This design was run with modified .lib files in place of the original ASAP7 PDK's. Gate delays, capacitances and power were changed (see the excerpt below), so these are not the results of the original ASAP7. The PDK's .lef, .gds and wire RC files are unchanged.

<file path="src/rtl/des_round_ctrl_if.sv">
// -----------------------------------------------------------------------------
// des_round_ctrl_if
// Groups the DES round-controller signals. The controller takes the slave
// modport. The master modport is for the surrounding logic: the block source,
// the external round function that drives F_OUT, and the result consumer.
//
//   START      : request to load one block (master -> slave)
//   MODE       : 0 = encrypt, 1 = decrypt, sampled with START
//   DIN[0:63]  : L0||R0 after the initial permutation
//   KEY[0:55]  : C0||D0 after PC-1
//   READY      : controller idle and able to accept START
//   F_R[0:31]  : current R half, goes to the external round function
//   F_CD[0:55] : current rotated C||D, goes to the external PC-2
//   F_OUT[0:31]: combinational round-function result for F_R/F_CD
//   ROUND_IDX  : round number minus 1 while in a round, otherwise 0
//   DOUT[0:63] : pre-output R16||L16
//   DOUT_VALID : DOUT holds a finished result
//   DOUT_ACK   : consumer accepts DOUT
// -----------------------------------------------------------------------------
interface des_round_ctrl_if;
   logic        START;
   logic        MODE;
   logic [0:63] DIN;
   logic [0:55] KEY;
   logic        READY;
   logic [0:31] F_R;
   logic [0:55] F_CD;
   logic [0:31] F_OUT;
   logic [3:0]  ROUND_IDX;
   logic [0:63] DOUT;
   logic        DOUT_VALID;
   logic        DOUT_ACK;

   modport master (
      output START, MODE, DIN, KEY, F_OUT, DOUT_ACK,
      input  READY, F_R, F_CD, ROUND_IDX, DOUT, DOUT_VALID
   );

   modport slave (
      input  START, MODE, DIN, KEY, F_OUT, DOUT_ACK,
      output READY, F_R, F_CD, ROUND_IDX, DOUT, DOUT_VALID
   );
endinterface

</file>
<file path="src/rtl/des_round_ctrl.sv">
// -----------------------------------------------------------------------------
// des_round_ctrl
// Sequences the 16 DES Feistel rounds over an externally supplied round
// function. The controller holds the L/R halves and the rotating C/D key
// register, and it presents R and C||D to the outside. It takes back
// f(R, PC-2(C||D)) in the same cycle. It runs one round per clock and then
// holds R16||L16 until the consumer acknowledges it.
//
// Ports
//   CLK : clock, all state changes on the rising edge
//   RST : asynchronous, active-high reset; clears every register
//   bus : des_round_ctrl_if.slave (START/MODE/DIN/KEY in, READY out,
//         F_R/F_CD out, F_OUT in, ROUND_IDX out, DOUT/DOUT_VALID out,
//         DOUT_ACK in)
// -----------------------------------------------------------------------------
module des_round_ctrl (
   input  logic              CLK,
   input  logic              RST,
   des_round_ctrl_if.slave   bus
);

   typedef enum logic [1:0] {IDLE, ROUND, DONE} state_t;

   state_t      state_q;
   logic [0:31] l_q;
   logic [0:31] r_q;
   logic [0:55] cd_q;
   logic [3:0]  cnt_q;
   logic        mode_q;
   logic [0:63] dout_q;
   logic        vld_q;
   logic        ready_q;

   logic [0:31] r_d;
   logic [0:55] cd_d;
   logic [4:0]  k_enc;
   logic [4:0]  k_dec;

   // DES left-shift schedule s[k], k = 1..16.
   function automatic logic [1:0] shift_amt(input logic [4:0] k);
      case (k)
         5'd1, 5'd2, 5'd9, 5'd16: shift_amt = 2'd1;
         default:                 shift_amt = 2'd2;
      endcase
   endfunction

   // Rotate one 28-bit half by 1 or 2. Index 0 is the leftmost bit.
   function automatic logic [0:27] rot28(input logic [0:27] x, input logic right,
                                         input logic [1:0] n);
      case ({right, n})
         3'b001:  rot28 = {x[1:27], x[0]};
         3'b010:  rot28 = {x[2:27], x[0:1]};
         3'b101:  rot28 = {x[27], x[0:26]};
         3'b110:  rot28 = {x[26:27], x[0:25]};
         default: rot28 = x;
      endcase
   endfunction

   function automatic logic [0:55] rot_cd(input logic [0:55] cd, input logic right,
                                          input logic [1:0] n);
      rot_cd = {rot28(cd[0:27], right, n), rot28(cd[28:55], right, n)};
   endfunction

   // The register already holds the key for round counter+1. Prepare the key
   // for round k = counter+2. Encryption rotates left by s[k]. Decryption
   // walks the schedule backwards: it rotates right by s[18-k], which is
   // s[16-counter].
   always_comb begin
      k_enc = {1'b0, cnt_q} + 5'd2;
      k_dec = 5'd16 - {1'b0, cnt_q};
      r_d   = l_q ^ bus.F_OUT;
      if (mode_q) cd_d = rot_cd(cd_q, 1'b1, shift_amt(k_dec));
      else        cd_d = rot_cd(cd_q, 1'b0, shift_amt(k_enc));
   end

   always_ff @(posedge CLK or posedge RST) begin
      if (RST) begin
         state_q <= IDLE;
         l_q     <= '0;
         r_q     <= '0;
         cd_q    <= '0;
         cnt_q   <= '0;
         mode_q  <= 1'b0;
         dout_q  <= '0;
         vld_q   <= 1'b0;
         ready_q <= 1'b1;
      end else begin
         case (state_q)
            IDLE: begin
               if (bus.START) begin
                  l_q     <= bus.DIN[0:31];
                  r_q     <= bus.DIN[32:63];
                  cnt_q   <= '0;
                  mode_q  <= bus.MODE;
                  // Encryption round 1 uses C1/D1, which is one left shift
                  // of the key. Decryption round 1 uses K16, and K16 is the
                  // unrotated key because the rotations total 28.
                  cd_q    <= bus.MODE ? bus.KEY : rot_cd(bus.KEY, 1'b0, 2'd1);
                  ready_q <= 1'b0;
                  state_q <= ROUND;
               end
            end
            ROUND: begin
               l_q   <= r_q;
               r_q   <= r_d;
               // On the last round the counter wraps from 15 to 0, so
               // ROUND_IDX reads 0 in DONE without a separate clear.
               cnt_q <= cnt_q + 4'd1;
               if (cnt_q == 4'd15) begin
                  // Pre-output swap: R16 goes first.
                  dout_q  <= {r_d, r_q};
                  vld_q   <= 1'b1;
                  state_q <= DONE;
               end else begin
                  cd_q <= cd_d;
               end
            end
            DONE: begin
               if (bus.DOUT_ACK) begin
                  vld_q   <= 1'b0;
                  ready_q <= 1'b1;
                  state_q <= IDLE;
               end
            end
            default: begin
               state_q <= IDLE;
               ready_q <= 1'b1;
               vld_q   <= 1'b0;
            end
         endcase
      end
   end

   assign bus.READY      = ready_q;
   assign bus.F_R        = r_q;
   assign bus.F_CD       = cd_q;
   assign bus.ROUND_IDX  = cnt_q;
   assign bus.DOUT       = dout_q;
   assign bus.DOUT_VALID = vld_q;

endmodule

</file>
<file path="src/flat_wrapper.sv">
// flat-port wrapper written by rule: the top's interface ports become plain ports
module des_round_ctrl_flat 
  (CLK, RST, bus_START, bus_MODE, bus_DIN, bus_KEY, bus_F_OUT, bus_DOUT_ACK, bus_READY, bus_F_R, bus_F_CD, bus_ROUND_IDX, bus_DOUT, bus_DOUT_VALID);
  des_round_ctrl_if bus_i ();
  input  logic CLK;
  input  logic RST;
  input wire logic [$bits(bus_i.START)-1:0] bus_START;
  input wire logic [$bits(bus_i.MODE)-1:0] bus_MODE;
  input wire logic [$bits(bus_i.DIN)-1:0] bus_DIN;
  input wire logic [$bits(bus_i.KEY)-1:0] bus_KEY;
  input wire logic [$bits(bus_i.F_OUT)-1:0] bus_F_OUT;
  input wire logic [$bits(bus_i.DOUT_ACK)-1:0] bus_DOUT_ACK;
  output wire logic [$bits(bus_i.READY)-1:0] bus_READY;
  output wire logic [$bits(bus_i.F_R)-1:0] bus_F_R;
  output wire logic [$bits(bus_i.F_CD)-1:0] bus_F_CD;
  output wire logic [$bits(bus_i.ROUND_IDX)-1:0] bus_ROUND_IDX;
  output wire logic [$bits(bus_i.DOUT)-1:0] bus_DOUT;
  output wire logic [$bits(bus_i.DOUT_VALID)-1:0] bus_DOUT_VALID;
  assign bus_i.START = bus_START;
  assign bus_i.MODE = bus_MODE;
  assign bus_i.DIN = bus_DIN;
  assign bus_i.KEY = bus_KEY;
  assign bus_i.F_OUT = bus_F_OUT;
  assign bus_i.DOUT_ACK = bus_DOUT_ACK;
  assign bus_READY = bus_i.READY;
  assign bus_F_R = bus_i.F_R;
  assign bus_F_CD = bus_i.F_CD;
  assign bus_ROUND_IDX = bus_i.ROUND_IDX;
  assign bus_DOUT = bus_i.DOUT;
  assign bus_DOUT_VALID = bus_i.DOUT_VALID;
  des_round_ctrl u_core (.CLK(CLK), .RST(RST), .bus(bus_i));
endmodule
</file>
<file path="config.mk">
export PLATFORM = asap7
export DESIGN_NAME = des_round_ctrl_flat
export DESIGN_NICKNAME = d
export VERILOG_FILES = /design/src/rtl/des_round_ctrl_if.sv /design/src/rtl/des_round_ctrl.sv /design/src/flat_wrapper.sv
export SDC_FILE = /design/constraint.sdc
export NUM_CORES = 1
export LEC_CHECK = 0
export BUFFER_PORTS_ARGS = -buffer_cell BUFx2_ASAP7_75t_R
export CORE_ASPECT_RATIO = 0.8
export CORE_UTILIZATION = 49
export CORNER = TC
export CTS_CLUSTER_DIAMETER = 50
export CTS_CLUSTER_SIZE = 12
export DETAILED_ROUTE_END_ITERATION = 8
export GPL_TIMING_DRIVEN = 0
export HOLD_SLACK_MARGIN = 3.0
export PLACE_DENSITY = 0.74
export SLEW_MARGIN = 20
export SYNTH_ARGS = -nofsm -noshare
export SYNTH_HDL_FRONTEND = slang
export SYNTH_SLANG_ARGS = --single-unit
export TC_NLDM_LIB_FILES = /design/modified/asap7sc7p5t_AO_RVT_TT_nldm_211120.lib /design/modified/asap7sc7p5t_INVBUF_RVT_TT_nldm_220122.lib /design/modified/asap7sc7p5t_OA_RVT_TT_nldm_211120.lib /design/modified/asap7sc7p5t_SIMPLE_RVT_TT_nldm_211120.lib /design/modified/asap7sc7p5t_SEQ_RVT_TT_nldm_220123.lib
</file>
<file path="constraint.sdc">
# times in ps, capacitances in fF
create_clock -name CLK -period 1080 [get_ports CLK]
set_input_delay 54 -clock CLK [delete_from_list [all_inputs] [get_ports CLK]]
set_output_delay 54 -clock CLK [all_outputs]
set_load 2 [all_outputs]
</file>
<file path="asap7_excerpts/config.mk">
# Excerpt of asap7/config.mk
# The design's config.mk overrides what is set with ?=.
export DONT_USE_CELLS          = *x1p*_ASAP7* *xp*_ASAP7*
export DONT_USE_CELLS          += SDF* ICG*
export PLACE_DENSITY ?= 0.60
export MIN_ROUTING_LAYER       ?= M2
export MIN_CLK_ROUTING_LAYER   ?= M4
export MAX_ROUTING_LAYER       ?= M7
</file>
<file path="asap7_excerpts/tech.lef">
# Excerpt of asap7/lef/asap7_tech_1x_201209.lef
LAYER M2
  TYPE ROUTING ;
  DIRECTION HORIZONTAL ;
  WIDTH 0.018 ;
  PITCH 0.045 0.036 ;
END M2
LAYER M3
  TYPE ROUTING ;
  DIRECTION VERTICAL ;
  PITCH 0.036 ;
  WIDTH 0.018 ;
END M3
LAYER M4
  TYPE ROUTING ;
  DIRECTION HORIZONTAL ;
  PITCH 0.048 ;
  WIDTH 0.024 ;
END M4
LAYER M5
  TYPE ROUTING ;
  DIRECTION VERTICAL ;
  PITCH 0.048 ;
  WIDTH 0.024 ;
END M5
LAYER M6
  TYPE ROUTING ;
  DIRECTION HORIZONTAL ;
  PITCH 0.064 ;
  WIDTH 0.032 ;
END M6
LAYER M7
  TYPE ROUTING ;
  DIRECTION VERTICAL ;
  PITCH 0.064 ;
  WIDTH 0.032 ;
  TYPE ROUTING ;
  DIRECTION VERTICAL ;
END M7
# Excerpt of asap7/lef/asap7sc7p5t_28_R_1x_220121a.lef
SITE asap7sc7p5t
  CLASS CORE ;
  SIZE 0.054 BY 0.270 ;
END asap7sc7p5t
</file>
<file path="asap7_excerpts/setRC.tcl">
# Excerpt of asap7/setRC.tcl
# kohm/um and fF/um, for estimates until the routed wires are extracted.
set_layer_rc -layer M2 -resistance 4.62311E-02 -capacitance 1.84542E-01
set_layer_rc -layer M3 -resistance 3.63251E-02 -capacitance 1.53955E-01
set_layer_rc -layer M4 -resistance 2.03083E-02 -capacitance 1.89434E-01
set_layer_rc -layer M5 -resistance 1.93005E-02 -capacitance 1.71593E-01
set_layer_rc -layer M6 -resistance 1.18619E-02 -capacitance 1.76146E-01
set_layer_rc -layer M7 -resistance 1.25311E-02 -capacitance 1.47030E-01
set_wire_rc -signal -resistance 3.23151E-02 -capacitance 1.73323E-01
set_wire_rc -clock -resistance 5.13971E-02 -capacitance 1.44549E-01
</file>
<file path="asap7_excerpts/modified/cells.lib">
/* modified .lib: these are not the original PDK's values */
/* An excerpt, not the whole library; the values are the modified ones that the flow read. Cells:
   for some kinds of gate, the type with the most total area after synthesis. It also covers part of
   the worst setup path after synthesis. Delay tables are given for some arcs of that path, cut to
   the rows and columns near its slews and loads. Of an arc's conditions, only those that set its
   delay on the path are kept. The other tables are samples, cut to their first index points. Units
   and nominal conditions, the same in each file, are given once. Everything else is left out. */
/* /design/modified/asap7sc7p5t_AO_RVT_TT_nldm_211120.lib (modified) */
library (asap7sc7p5t_AO_RVT_TT_nldm_211120) {
  delay_model : table_lookup;
  capacitive_load_unit (1,ff);
  leakage_power_unit : "1pW";
  time_unit : "1ps";
  voltage_unit : "1V";
  nom_voltage : 0.7;
  lu_table_template (delay_template_7x7_x1) {
    variable_1 : input_net_transition;
    variable_2 : total_output_net_capacitance;
  }
  power_lut_template (power_template_7x7_x1) {
    variable_1 : input_transition_time;
    variable_2 : total_output_net_capacitance;
  }
  cell (AO21x1_ASAP7_75t_R) {
    area : 0.08748;
    leakage_power () {
      value : 171.08;
    }
    pin (Y) {
      direction : output;
      function : "(A1 * A2) + (B)";
      internal_power () {
        related_pin : "B";
        when : "(!A1 * !A2)";
        rise_power (power_template_7x7_x1) {
          index_1 ("5, 10");
          index_2 ("0.72, 1.44");
          values ( \
            "0.147565, 0.153484", \
            "0.141492, 0.147076" \
          );
        }
      }
    }
    pin (A1) {
      direction : input;
      capacitance : 0.556025;
    }
    pin (A2) {
      direction : input;
      capacitance : 0.57002;
    }
    pin (B) {
      direction : input;
      capacitance : 0.570737;
    }
  }
  cell (AO222x2_ASAP7_75t_R) {
    area : 0.17496;
    pin (Y) {
      direction : output;
      function : "(A1 * A2) + (B1 * B2) + (C1 * C2)";
      timing () {
        related_pin : "A2";
        timing_sense : positive_unate;
        timing_type : combinational;
        when : "(A1 * B1 * !B2 * !C1 * !C2)";
        cell_rise (delay_template_7x7_x1) {
          index_1 ("20, 40");
          index_2 ("1.44, 2.88");
          values ( \
            "21.2949, 24.1508", \
            "24.56, 27.4122" \
          );
        }
      }
    }
    pin (A1) {
      direction : input;
      capacitance : 0.547959;
    }
    pin (A2) {
      direction : input;
      capacitance : 0.514666;
    }
    pin (B1) {
      direction : input;
      capacitance : 0.544398;
    }
    pin (B2) {
      direction : input;
      capacitance : 0.499046;
    }
    pin (C1) {
      direction : input;
      capacitance : 0.589144;
    }
    pin (C2) {
      direction : input;
      capacitance : 0.545787;
    }
  }
}
/* /design/modified/asap7sc7p5t_INVBUF_RVT_TT_nldm_220122.lib (modified) */
library (asap7sc7p5t_INVBUF_RVT_TT_nldm_211120) {
  lu_table_template (delay_template_7x7_x1) {
    variable_1 : input_net_transition;
    variable_2 : total_output_net_capacitance;
  }
  cell (BUFx2_ASAP7_75t_R) {
    area : 0.0729;
    leakage_power () {
      value : 182.811;
    }
    pin (Y) {
      direction : output;
      function : "A";
      timing () {
        related_pin : "A";
        timing_sense : positive_unate;
        timing_type : combinational;
        cell_rise (delay_template_7x7_x1) {
          index_1 ("20, 40");
          index_2 ("2.88, 5.76, 11.52");
          values ( \
            "26.2805, 32.4812, 44.3311", \
            "31.9712, 38.2366, 50.1372" \
          );
        }
      }
    }
    pin (A) {
      direction : input;
      capacitance : 0.737305;
    }
  }
  cell (INVx1_ASAP7_75t_R) {
    area : 0.04374;
    leakage_power () {
      value : 73.1571;
    }
    pin (Y) {
      direction : output;
      function : "!A";
      timing () {
        related_pin : "A";
        timing_sense : negative_unate;
        timing_type : combinational;
        cell_rise (delay_template_7x7_x1) {
          index_1 ("5, 10");
          index_2 ("0.72, 1.44, 2.88");
          values ( \
            "6.28551, 8.95554, 14.1737", \
            "7.91642, 10.5705, 15.7547" \
          );
        }
      }
    }
    pin (A) {
      direction : input;
      capacitance : 0.719116;
    }
  }
}
/* /design/modified/asap7sc7p5t_OA_RVT_TT_nldm_211120.lib (modified) */
library (asap7sc7p5t_OA_RVT_TT_nldm_211120) {
  lu_table_template (delay_template_7x7_x1) {
    variable_1 : input_net_transition;
    variable_2 : total_output_net_capacitance;
  }
  power_lut_template (power_template_7x7_x1) {
    variable_1 : input_transition_time;
    variable_2 : total_output_net_capacitance;
  }
  cell (OA211x2_ASAP7_75t_R) {
    area : 0.11664;
    leakage_power () {
      value : 172.706;
    }
    pin (Y) {
      direction : output;
      function : "(A1 * B * C) + (A2 * B * C)";
      timing () {
        related_pin : "A1";
        timing_sense : positive_unate;
        timing_type : combinational;
        cell_rise (delay_template_7x7_x1) {
          index_1 ("5, 10");
          index_2 ("1.44, 2.88");
          values ( \
            "22.6628, 26.2695", \
            "23.8766, 27.4878" \
          );
        }
      }
      internal_power () {
        related_pin : "C";
        when : "(!A1 * A2 * B)";
        rise_power (power_template_7x7_x1) {
          index_1 ("5, 10, 20");
          index_2 ("1.44, 2.88, 5.76");
          values ( \
            "0.175153, 0.180906, 0.188257", \
            "0.173318, 0.179201, 0.187057", \
            "0.172012, 0.177444, 0.184827" \
          );
        }
      }
    }
    pin (A1) {
      direction : input;
      capacitance : 0.644281;
    }
    pin (A2) {
      direction : input;
      capacitance : 0.682319;
    }
    pin (B) {
      direction : input;
      capacitance : 0.519832;
    }
    pin (C) {
      direction : input;
      capacitance : 0.533879;
    }
  }
}
/* /design/modified/asap7sc7p5t_SIMPLE_RVT_TT_nldm_211120.lib (modified) */
library (asap7sc7p5t_SIMPLE_RVT_TT_nldm_211120) {
  lu_table_template (delay_template_7x7_x1) {
    variable_1 : input_net_transition;
    variable_2 : total_output_net_capacitance;
  }
  cell (AND2x2_ASAP7_75t_R) {
    area : 0.08748;
    leakage_power () {
      value : 133.31;
    }
    pin (Y) {
      direction : output;
      function : "(A * B)";
    }
    pin (A) {
      direction : input;
      capacitance : 0.546158;
    }
    pin (B) {
      direction : input;
      capacitance : 0.594744;
    }
  }
  cell (AND3x4_ASAP7_75t_R) {
    area : 0.20412;
    pin (Y) {
      direction : output;
      function : "(A * B * C)";
      timing () {
        related_pin : "C";
        timing_sense : positive_unate;
        timing_type : combinational;
        cell_fall (delay_template_7x7_x1) {
          index_1 ("10, 20, 40");
          index_2 ("2.88, 5.76");
          values ( \
            "18.6639, 20.9132", \
            "20.9242, 23.1819", \
            "25.7715, 28.0116" \
          );
        }
      }
    }
    pin (A) {
      direction : input;
      capacitance : 1.12425;
    }
    pin (B) {
      direction : input;
      capacitance : 1.07671;
    }
    pin (C) {
      direction : input;
      capacitance : 1.11281;
    }
  }
  cell (NAND2x1_ASAP7_75t_R) {
    area : 0.08748;
    leakage_power () {
      value : 140.503;
    }
    pin (Y) {
      direction : output;
      function : "(!A) + (!B)";
      timing () {
        related_pin : "A";
        timing_sense : negative_unate;
        timing_type : combinational;
        cell_rise (delay_template_7x7_x1) {
          index_1 ("5, 10");
          index_2 ("0.72, 1.44");
          values ( \
            "9.02808, 11.6069", \
            "10.5205, 13.184" \
          );
        }
      }
    }
    pin (A) {
      direction : input;
      capacitance : 1.41596;
    }
    pin (B) {
      direction : input;
      capacitance : 1.41617;
    }
  }
  cell (NOR2x1_ASAP7_75t_R) {
    area : 0.08748;
    leakage_power () {
      value : 136.224;
    }
    pin (Y) {
      direction : output;
      function : "(!A * !B)";
      timing () {
        related_pin : "A";
        timing_sense : negative_unate;
        timing_type : combinational;
        cell_rise (delay_template_7x7_x1) {
          index_1 ("5, 10, 20");
          index_2 ("1.44, 2.88, 5.76");
          values ( \
            "9.27502, 13.5164, 21.9369", \
            "10.4459, 14.7093, 23.1454", \
            "12.5224, 16.8088, 25.266" \
          );
        }
      }
    }
    pin (A) {
      direction : input;
      capacitance : 1.14155;
    }
    pin (B) {
      direction : input;
      capacitance : 1.15959;
    }
  }
  cell (OR3x1_ASAP7_75t_R) {
    area : 0.08748;
    leakage_power () {
      value : 119.532;
    }
    pin (Y) {
      direction : output;
      function : "(A) + (B) + (C)";
    }
    pin (A) {
      direction : input;
      capacitance : 0.627;
    }
    pin (B) {
      direction : input;
      capacitance : 0.586246;
    }
    pin (C) {
      direction : input;
      capacitance : 0.586549;
    }
  }
  cell (OR4x1_ASAP7_75t_R) {
    area : 0.10206;
    pin (Y) {
      direction : output;
      function : "(A) + (B) + (C) + (D)";
      timing () {
        related_pin : "B";
        timing_sense : positive_unate;
        timing_type : combinational;
        cell_fall (delay_template_7x7_x1) {
          index_1 ("40, 80");
          index_2 ("0.72, 1.44, 2.88");
          values ( \
            "27.8368, 30.5125, 34.8916", \
            "32.5973, 35.4167, 39.9231" \
          );
        }
      }
    }
    pin (A) {
      direction : input;
      capacitance : 0.631946;
    }
    pin (B) {
      direction : input;
      capacitance : 0.584966;
    }
    pin (C) {
      direction : input;
      capacitance : 0.580644;
    }
    pin (D) {
      direction : input;
      capacitance : 0.601266;
    }
  }
  cell (TIEHIx1_ASAP7_75t_R) {
    area : 0.04374;
    leakage_power () {
      value : 0.832991;
    }
    pin (H) {
      direction : output;
      function : "1";
    }
  }
  cell (XNOR2x2_ASAP7_75t_R) {
    area : 0.16038;
    leakage_power () {
      value : 243.633;
    }
    pin (Y) {
      direction : output;
      function : "(A * B) + (!A * !B)";
      timing () {
        related_pin : "A";
        timing_sense : positive_unate;
        timing_type : combinational;
        when : "B";
        cell_rise (delay_template_7x7_x1) {
          index_1 ("5, 10");
          index_2 ("1.44, 2.88, 5.76");
          values ( \
            "14.5237, 16.9748, 21.184", \
            "15.2894, 17.7402, 21.9503" \
          );
        }
      }
    }
    pin (A) {
      direction : input;
      capacitance : 1.26445;
    }
    pin (B) {
      direction : input;
      capacitance : 1.22245;
    }
  }
}
/* /design/modified/asap7sc7p5t_SEQ_RVT_TT_nldm_220123.lib (modified) */
library (asap7sc7p5t_SEQ_RVT_TT_nldm_220123) {
  lu_table_template (delay_template_7x7) {
    variable_1 : input_net_transition;
    variable_2 : total_output_net_capacitance;
  }
  power_lut_template (passive_power_template_7x1) {
    variable_1 : input_transition_time;
  }
  cell (DFFASRHQNx1_ASAP7_75t_R) {
    area : 0.37908;
    leakage_power () {
      value : 337.609;
    }
    pin (QN) {
      direction : output;
      function : "IQN";
      timing () {
        related_pin : "CLK";
        timing_sense : non_unate;
        timing_type : rising_edge;
        cell_fall (delay_template_7x7) {
          index_1 ("5, 10");
          index_2 ("2.88, 5.76, 11.52");
          values ( \
            "57.1337, 68.5485, 86.921", \
            "58.6036, 70.0183, 88.3949" \
          );
        }
      }
    }
    pin (CLK) {
      direction : input;
      capacitance : 0.536963;
      internal_power () {
        when : "(!D * !RESETN * !SETN * !QN)";
        rise_power (passive_power_template_7x1) {
          index_1 ("5, 10");
          values ( \
            "0.280365, 0.277313" \
          );
        }
      }
    }
    pin (D) {
      direction : input;
      capacitance : 0.651548;
    }
    pin (RESETN) {
      direction : input;
      capacitance : 0.858156;
    }
    pin (SETN) {
      direction : input;
      capacitance : 1.25216;
    }
    ff (IQN,IQNN) {
      clear : "!SETN";
      clocked_on : "CLK";
      next_state : "!D";
      preset : "!RESETN";
    }
  }
}
</file>
(results with the modified .lib)
== Word level (Yosys, flattened, before mapping) ==
Index checks and enable logic that the tools add are counted.

* Register bits after elaboration: 193
* Input bits: 157
* Output and inout port bits: 158
* Word-level logic and storage cells: 76

* Muxes and demuxes: 29
* Bitwise gates (word level): 3
* Equality and inequality tests: 21
* Add/subtract/negate cells: 3
* Reductions and logical operators: 11

{| class="wikitable"
|+ Operators with widths
! kind !! count
|-
| $mux 56 || 4
|-
| $pmux 28 s2 || 4
|-
| $pmux 32 s2 || 2
|-
| $pmux 56 s2 || 1
|-
| $mux 32 || 2
|-
| $xor 32x32->32 || 1
|-
| $mux 2 || 7
|-
| $eq 5x1->1 const B || 2
|-
| $eq 5x2->1 const B || 2
|-
| $eq 5x4->1 const B || 2
|-
| $eq 5x5->1 const B || 2
|-
| $reduce_and 3->1 || 3
|-
| $pmux 4 s2 || 1
|-
| $reduce_or 4->1 || 2
|-
| $eq 2x1->1 const B || 3
|-
| $eq 2x2->1 const B || 3
|-
| $ne 2x2->1 const B || 3
|-
| $pmux 1 s3 || 2
|-
| $pmux 2 s3 || 1
|-
| $reduce_and 2->1 || 3
|-
| $add 4x2->5 const B || 1
|-
| $reduce_and 5->1 || 1
|-
| $sub 5x4->5 const A || 1
|-
| $add 4x1->4 const B || 1
|-
| 9 further kinds || 13
|}

== Longest topological paths before layout ==
* Depth after elaboration: 10
* Mapped depth: 8
* Depth with buffers taken out: 5

== Least setup slack after synthesis ==
No wires, ideal clock.

* Path kind: flip-flop to flip-flop
* Start point: reg u_core.cnt_q[0], in the netlist u_core.bus.ROUND_IDX[0]
* End point: reg u_core.cd_q, in the netlist u_core.bus.F_CD[26]
* Setup slack: 815.6 ps
* Buffers on the path: 3
* Library setup time: 15.6 ps
* Stages on the path, launching flop included: 9
* Required time: 1064.4 ps
* Clock period less this slack: 264.4 ps
* Arrival time: 248.8 ps
* Cells stage by stage: DFFASRHQNx1 OR4x1 BUFx6f AND3x4 NOR2x1 BUFx3 BUFx2 AO222x2 AO21x2

* Longest elaborated chain between the ends: 10
* Elaborated cells on any way between the ends: 30
* Those cells by class: add/sub: 2; eq/ne: 16; mux: 9; reduce/logical: 3

{| class="wikitable"
|+ Ends and longest elaborated chain
! what !! line !! source
|-
| from (decl) || des_round_ctrl.sv:28 || <nowiki>logic [3:0] cnt_q;</nowiki>
|-
| from (signal assigned) || des_round_ctrl.sv:108 || <nowiki>cnt_q <= cnt_q + 4'd1;</nowiki>
|-
| $sub 5x4->5 / $add 4x2->5 (equally long branches) || des_round_ctrl.sv:70, des_round_ctrl.sv:69 ||
|-
| $eq 5x1->1, or another cell as far along || des_round_ctrl.sv:41 || <nowiki>case (k)</nowiki>
|-
| $reduce_or 4->1 || des_round_ctrl.sv:41 ||
|-
| $mux 2 || des_round_ctrl.sv:41 ||
|-
| $mux 2 || des_round_ctrl.sv:72 || <nowiki>if (mode_q) cd_d = rot_cd(cd_q, 1'b1, shift_amt(k_dec));</nowiki>
|-
| $eq 2x2->1 / $eq 2x1->1 (equally long branches) || des_round_ctrl.sv:50 || <nowiki>case ({right, n})</nowiki>
|-
| $pmux 28 s2 || des_round_ctrl.sv:50 ||
|-
| $mux 56 || des_round_ctrl.sv:72 ||
|-
| $mux 56 || des_round_ctrl.sv:109 || <nowiki>if (cnt_q == 4'd15) begin</nowiki>
|-
| $pmux 56 s2 || des_round_ctrl.sv:88 || <nowiki>case (state_q)</nowiki>
|-
| to (signal assigned) || des_round_ctrl.sv:98 || <nowiki>cd_q <= bus.MODE ? bus.KEY : rot_cd(bus.KEY, 1'b0, 2'd1);</nowiki>
|-
| to (decl) || des_round_ctrl.sv:27 || <nowiki>logic [0:55] cd_q;</nowiki>
|}

Several ways; a longest one is shown, not always the timed one. The select of a mux whose other input is x is not followed.
A chain may end at the register's enable or synchronous reset.

== Worst setup path in the final report ==
* Start point: reg u_core.state_q[0]
* End point: reg u_core.l_q[31] (netlist name)

* Longest elaborated chain between the ends: 3
* Elaborated cells on any way between the ends: 6
* Those cells by class: eq/ne: 2; mux: 1; reduce/logical: 3

{| class="wikitable"
|+ Ends and longest elaborated chain
! what !! line !! source
|-
| from (decl) || des_round_ctrl.sv:24 || <nowiki>state_t state_q;</nowiki>
|-
| from (signal assigned) || des_round_ctrl.sv:78 || <nowiki>state_q <= IDLE;</nowiki>
|-
| from (signal assigned) || des_round_ctrl.sv:100 || <nowiki>state_q <= ROUND;</nowiki>
|-
| from (signal assigned) || des_round_ctrl.sv:113 || <nowiki>state_q <= DONE;</nowiki>
|-
| $eq 2x1->1 / $logic_not 2->1 (equally long branches) || des_round_ctrl.sv:88 ||
|-
| $reduce_bool 2->1 (no line) / $ne 2x2->1 (equally long branches) || -- ||
|-
| $reduce_and 2->1 (no line) || -- ||
|-
| to (signal assigned) || des_round_ctrl.sv:91 || <nowiki>l_q <= bus.DIN[0:31];</nowiki>
|-
| to (signal assigned) || des_round_ctrl.sv:104 || <nowiki>l_q <= r_q;</nowiki>
|-
| to (decl) || des_round_ctrl.sv:25 || <nowiki>logic [0:31] l_q;</nowiki>
|}

Several ways; a longest one is shown, not always the timed one.

== Use of the excerpt's cells after synthesis ==
{| class="wikitable"
|+ Cells by type
! library cell !! count !! area of all instances (um2)
|-
| DFFASRHQNx1 || 193 || 73.162
|-
| AO21x1 || 196 || 17.146
|-
| OA211x2 || 143 || 16.680
|-
| OR3x1 || 147 || 12.860
|-
| AO222x2 || 56 || 9.798
|-
| BUFx2 || 117 || 8.529
|-
| AND2x2 || 89 || 7.786
|-
| INVx1 || 154 || 6.736
|-
| XNOR2x2 || 32 || 5.132
|-
| NAND2x1 || 36 || 3.149
|-
| NOR2x1 || 5 || 0.437
|-
| AND3x4 || 1 || 0.204
|-
| OR4x1 || 1 || 0.102
|-
| TIEHIx1 || 1 || 0.044
|-
| other types (17) || 249 || 25.530
|-
| all cells || 1420 || 187.295
|}

== Slew, load and delay along the worst setup path after synthesis ==
No wires, ideal clock.

* Path kind: flip-flop to flip-flop
* Launch clock arrival: 0.0 ps

{| class="wikitable"
|+ Arc by arc
! library cell !! arc !! transitions !! input slew (ps) !! load (fF) !! arc delay (ps)
|-
| DFFASRHQNx1 || CLK -> QN || rise -> fall || 0.0 || 6.63 || 69.9
|-
| OR4x1 || B -> Y || fall -> fall || 52.5 || 1.66 || 32.7
|-
| BUFx6f || A -> Y || fall -> fall || 14.0 || 6.72 || 22.6
|-
| AND3x4 || C -> Y || fall -> fall || 12.7 || 3.48 || 19.8
|-
| NOR2x1 || A -> Y || fall -> rise || 8.4 || 2.34 || 12.7
|-
| BUFx3 || A -> Y || rise -> rise || 21.0 || 5.81 || 28.1
|-
| BUFx2 || A -> Y || rise -> rise || 21.9 || 5.15 || 31.7
|-
| AO222x2 || A2 -> Y || rise -> rise || 27.2 || 0.57 || 20.7
|-
| AO21x2 || B -> Y || rise -> rise || 7.6 || 0.65 || 10.5
|}

* Arrival time: 248.8 ps
* Required time: 1064.4 ps
* Setup slack: 815.6 ps

(results with the modified .lib)
==> results.yml <==
cts:
  h-tree-depth: 4
  clkTransAtPathRegs_ps: 18
  post-cts-setup-buffers: 0
  numCtsBuffers: 17
  clockBufferDepth: 2
  cts_tree: "built"
  cts.repair.resized: 0
  cts_num_sinks: 193
  clock-root-buffer: "BUFx8"
  clk_latency_ps: 98
critical_path:
  critPathRequiredTime_ps: 1155
  rrSetupSlack_ps: 755
  path_cells: "INVx1 -> BUFx2 -> OA21x2 -> BUFx2 -> OA211x2 -> AOI21x1"
  crit_type: "flip-flop to flip-flop"
  startpoint_type: "flip-flop"
  critical_path.most_common_cell: "BUFx2"
  crit_fanout: 10
  cpMaxStageDelayCell: "DFFASRHQNx1"
  cp-end-kind: "flip-flop"
  crit_arrival_ps: 400
  max_stage_delay_ps: 82
floorplanning:
  die-height_um: 19.5
  dieArea_um2: 465
  core-area_um2: 377
  start_util: 0.497
  die_w_um: 23.9
  ios: 315
  rows: 64
routing:
  wl_per_cell_um: 2.48
  m4WireLength_um: 847
  wirelength_m2_um: 1930
  vias: 17600
  first_pass_iters: 4
  viasPerCell: 7.87
  drc: 0
  m3_length_um: 2510
  drt_iter0_markers: 516
  drtAntennaViolNets: 0
  drt_wl_total_um: 5530
synthesis:
  synth_comb_area_leader: "compound AO/OA/AOI/OAI gates"
  ys_types: 31
  yosys_most_used_dff: "DFFASRHQNx1"
  synth_xor_area_frac: 0.0274
  yosys-top-cells-count: "AO21x1, DFFASRHQNx1, INVx1, OR3x1, OA211x2"
  synth_adder_area_share: 0
  ys_seq_area_frac: 0.391
  yosys.area_share.simple: 0.148
  netlist.area_leader.share: 0.391
  ys_seq_elements: 193
  synth_area_leader_cell: "DFFASRHQNx1"
  synth_area_leaders: "DFFASRHQNx1, AO21x1, OA211x2"
  yosysMostFrequentCell: "AO21x1"
  syn-mean-instance-area_um2: 0.132
  synth_area_um2: 187
  synth_compound_area_frac: 0.326
  syn_inst: 1420
  ys_async_sr_fraction: 1.00
  yosys_warnings: 1
global_routing:
  m3_usage: 0.262
  grt_pass1_wl_um: 8320
  grt_max_degree: 47
  grt_pass1_vias: 15500
  use_m4: 0.0426
  use_m2: 0.351
  grt.busiest_layer: "M2"
  grt_remaining_overflow: 0
  gr-usage-all-layers: 0.140
timing:
  fin_setup_tns_ps: 0
  rsz0062_at_grt: "false"
  tightestPinTransition_ps: 105
  slew_headroom: 0.670
  hold_viol: 0
  fmax_mhz: 3080
  drv_slew: 0
  min_period_over_period: 0.301
  whs_ps: 6.20
  min_period_ps: 325
  skew_ps: 8.66
  setup-violations-final: 0
power_and_ir_drop:
  p_clk_frac: 0.150
  switching_share: 0.363
  power.leakage_nw: 231
  pwr-share-seq: 0.220
  p_per_area_nw_per_um2: 8470
  p_sw_w: 0.000749
  p_int_w: 0.00131
  ir_worst_vdd_mv: 4.35
  p_comb_frac: 0.629
placement:
  routabilityCongestion: 0.593
  io_buffer_count: 314
  dpl.hpwl_um: 4110
finish:
  drive_gt1_frac: 0.514
  syn_to_final_growth_pct: 30.0
  fin_util: 0.646
  fin_nets: 2248
  antenna_cells: 0
run:
  drv_cap: 0
run_status:
  status: "completed"
worst_hold_path:
  hold_path_class: "primary input to flip-flop"
placed cells by master, fill, tap and decap left out, types with 32 or more instances in the layout:
| master | n |
|---|---|
| BUFx2 | 573 |
| AO21x1 | 196 |
| DFFASRHQNx1 | 193 |
| TIEHIx1 | 193 |
| INVx1 | 153 |
| OR3x1 | 147 |
| OA211x2 | 143 |
| AND2x2 | 89 |
| AO222x2 | 56 |
| OA21x2 | 42 |
| INVx2 | 40 |
| AO21x2 | 39 |
| NAND2x1 | 36 |
| XNOR2x2 | 32 |
| AOI21x1 | 32 |
| AND3x1 | 32 |
worst paths after layout:
kind                                   startpoint             endpoint  cells after the start
worst max-delay path            u_core.state_q[0]       u_core.l_q[31]                      6
worst min-delay path                  bus_KEY[51]   u_core.bus.F_CD[3]                      4
worst max register to register  u_core.state_q[0]       u_core.l_q[31]                      6
worst min register to register     u_core.l_q[20]       u_core.l_q[20]                      1
max in group asynchronous                     RST       u_core.l_q[31]                      7
min in group asynchronous                     RST  u_core.bus.DOUT[55]                      4
critical path: cells and delay by family (launching register included):
family | cells | cell delay (ps)
AOI/OAI and AO/OA | 3 | 91
DFF | 1 | 82
buffers and inverters | 3 | 124
per-layer routing:
metal  share of wire  vias up
M2              0.35     9351
M1                 -     6166
M3              0.45     1766
M6                 0        0
M5             0.042        0
M7                 0        -
M4              0.15      277
timing repair:
action / in CTS / in global routing
hold buffers: 140 / 2
endpoints found under the hold margin: 151 / 2
setup endpoints to repair: 0 / 0
flip-flops by register name, summed over array words and instances, names as in the netlist:
name,cells
u_core.state_q,2
u_core.mode_q,1
u_core.bus.F_R,32
u_core.bus.DOUT_VALID,1
u_core.bus.DOUT,64
u_core.bus.ROUND_IDX,4
u_core.bus.READY,1
u_core.l_q,32
u_core.bus.F_CD,56
kinds of logic after synthesis:
logic type / Yosys count
simple gates: 315
xor+xnor: 32
flops: 193
other cells: 1
compound gates: 545
buf+inv: 334
metrics by stage:
stage,total power [W],setup slack (ps),std cells,cell area (µm²)
2_1_floorplan,0.00146,279,1612,196
3_3_place_gp,0.00171,47.9,2054,222
3_5_place_dp,0.00172,771,2058,224
4_1_cts,0.00205,765,2230,243
5_1_grt,0.00211,750,2232,243
6_report,0.00206,755,2232,243
power by group through the flow:
stage | clock (W) | sequential [W] | combinational [W]
floorplan | 0 | 0.000454 | 0.00101
global placement | 0 | 0.000461 | 0.00125
detailed placement | 0 | 0.000459 | 0.00126
CTS | 0.000310 | 0.000454 | 0.00129
global route | 0.000317 | 0.000459 | 0.00134
finish | 0.000309 | 0.000454 | 0.00130
final cells by class:
type	count	area (µm²)
Buffer	140	11.0
Multi-Input combinational cell	892	94.0
Clock buffer	22	6.59
Sequential cell	193	73.2
Inverter	194	9.11
Fill cell	1970	134
Tie cell	193	8.44
Timing Repair Buffer	460	35.0
Tap cell	128	3.73
Clock inverter	10	2.36
Power figures use the tool's default switching activity.
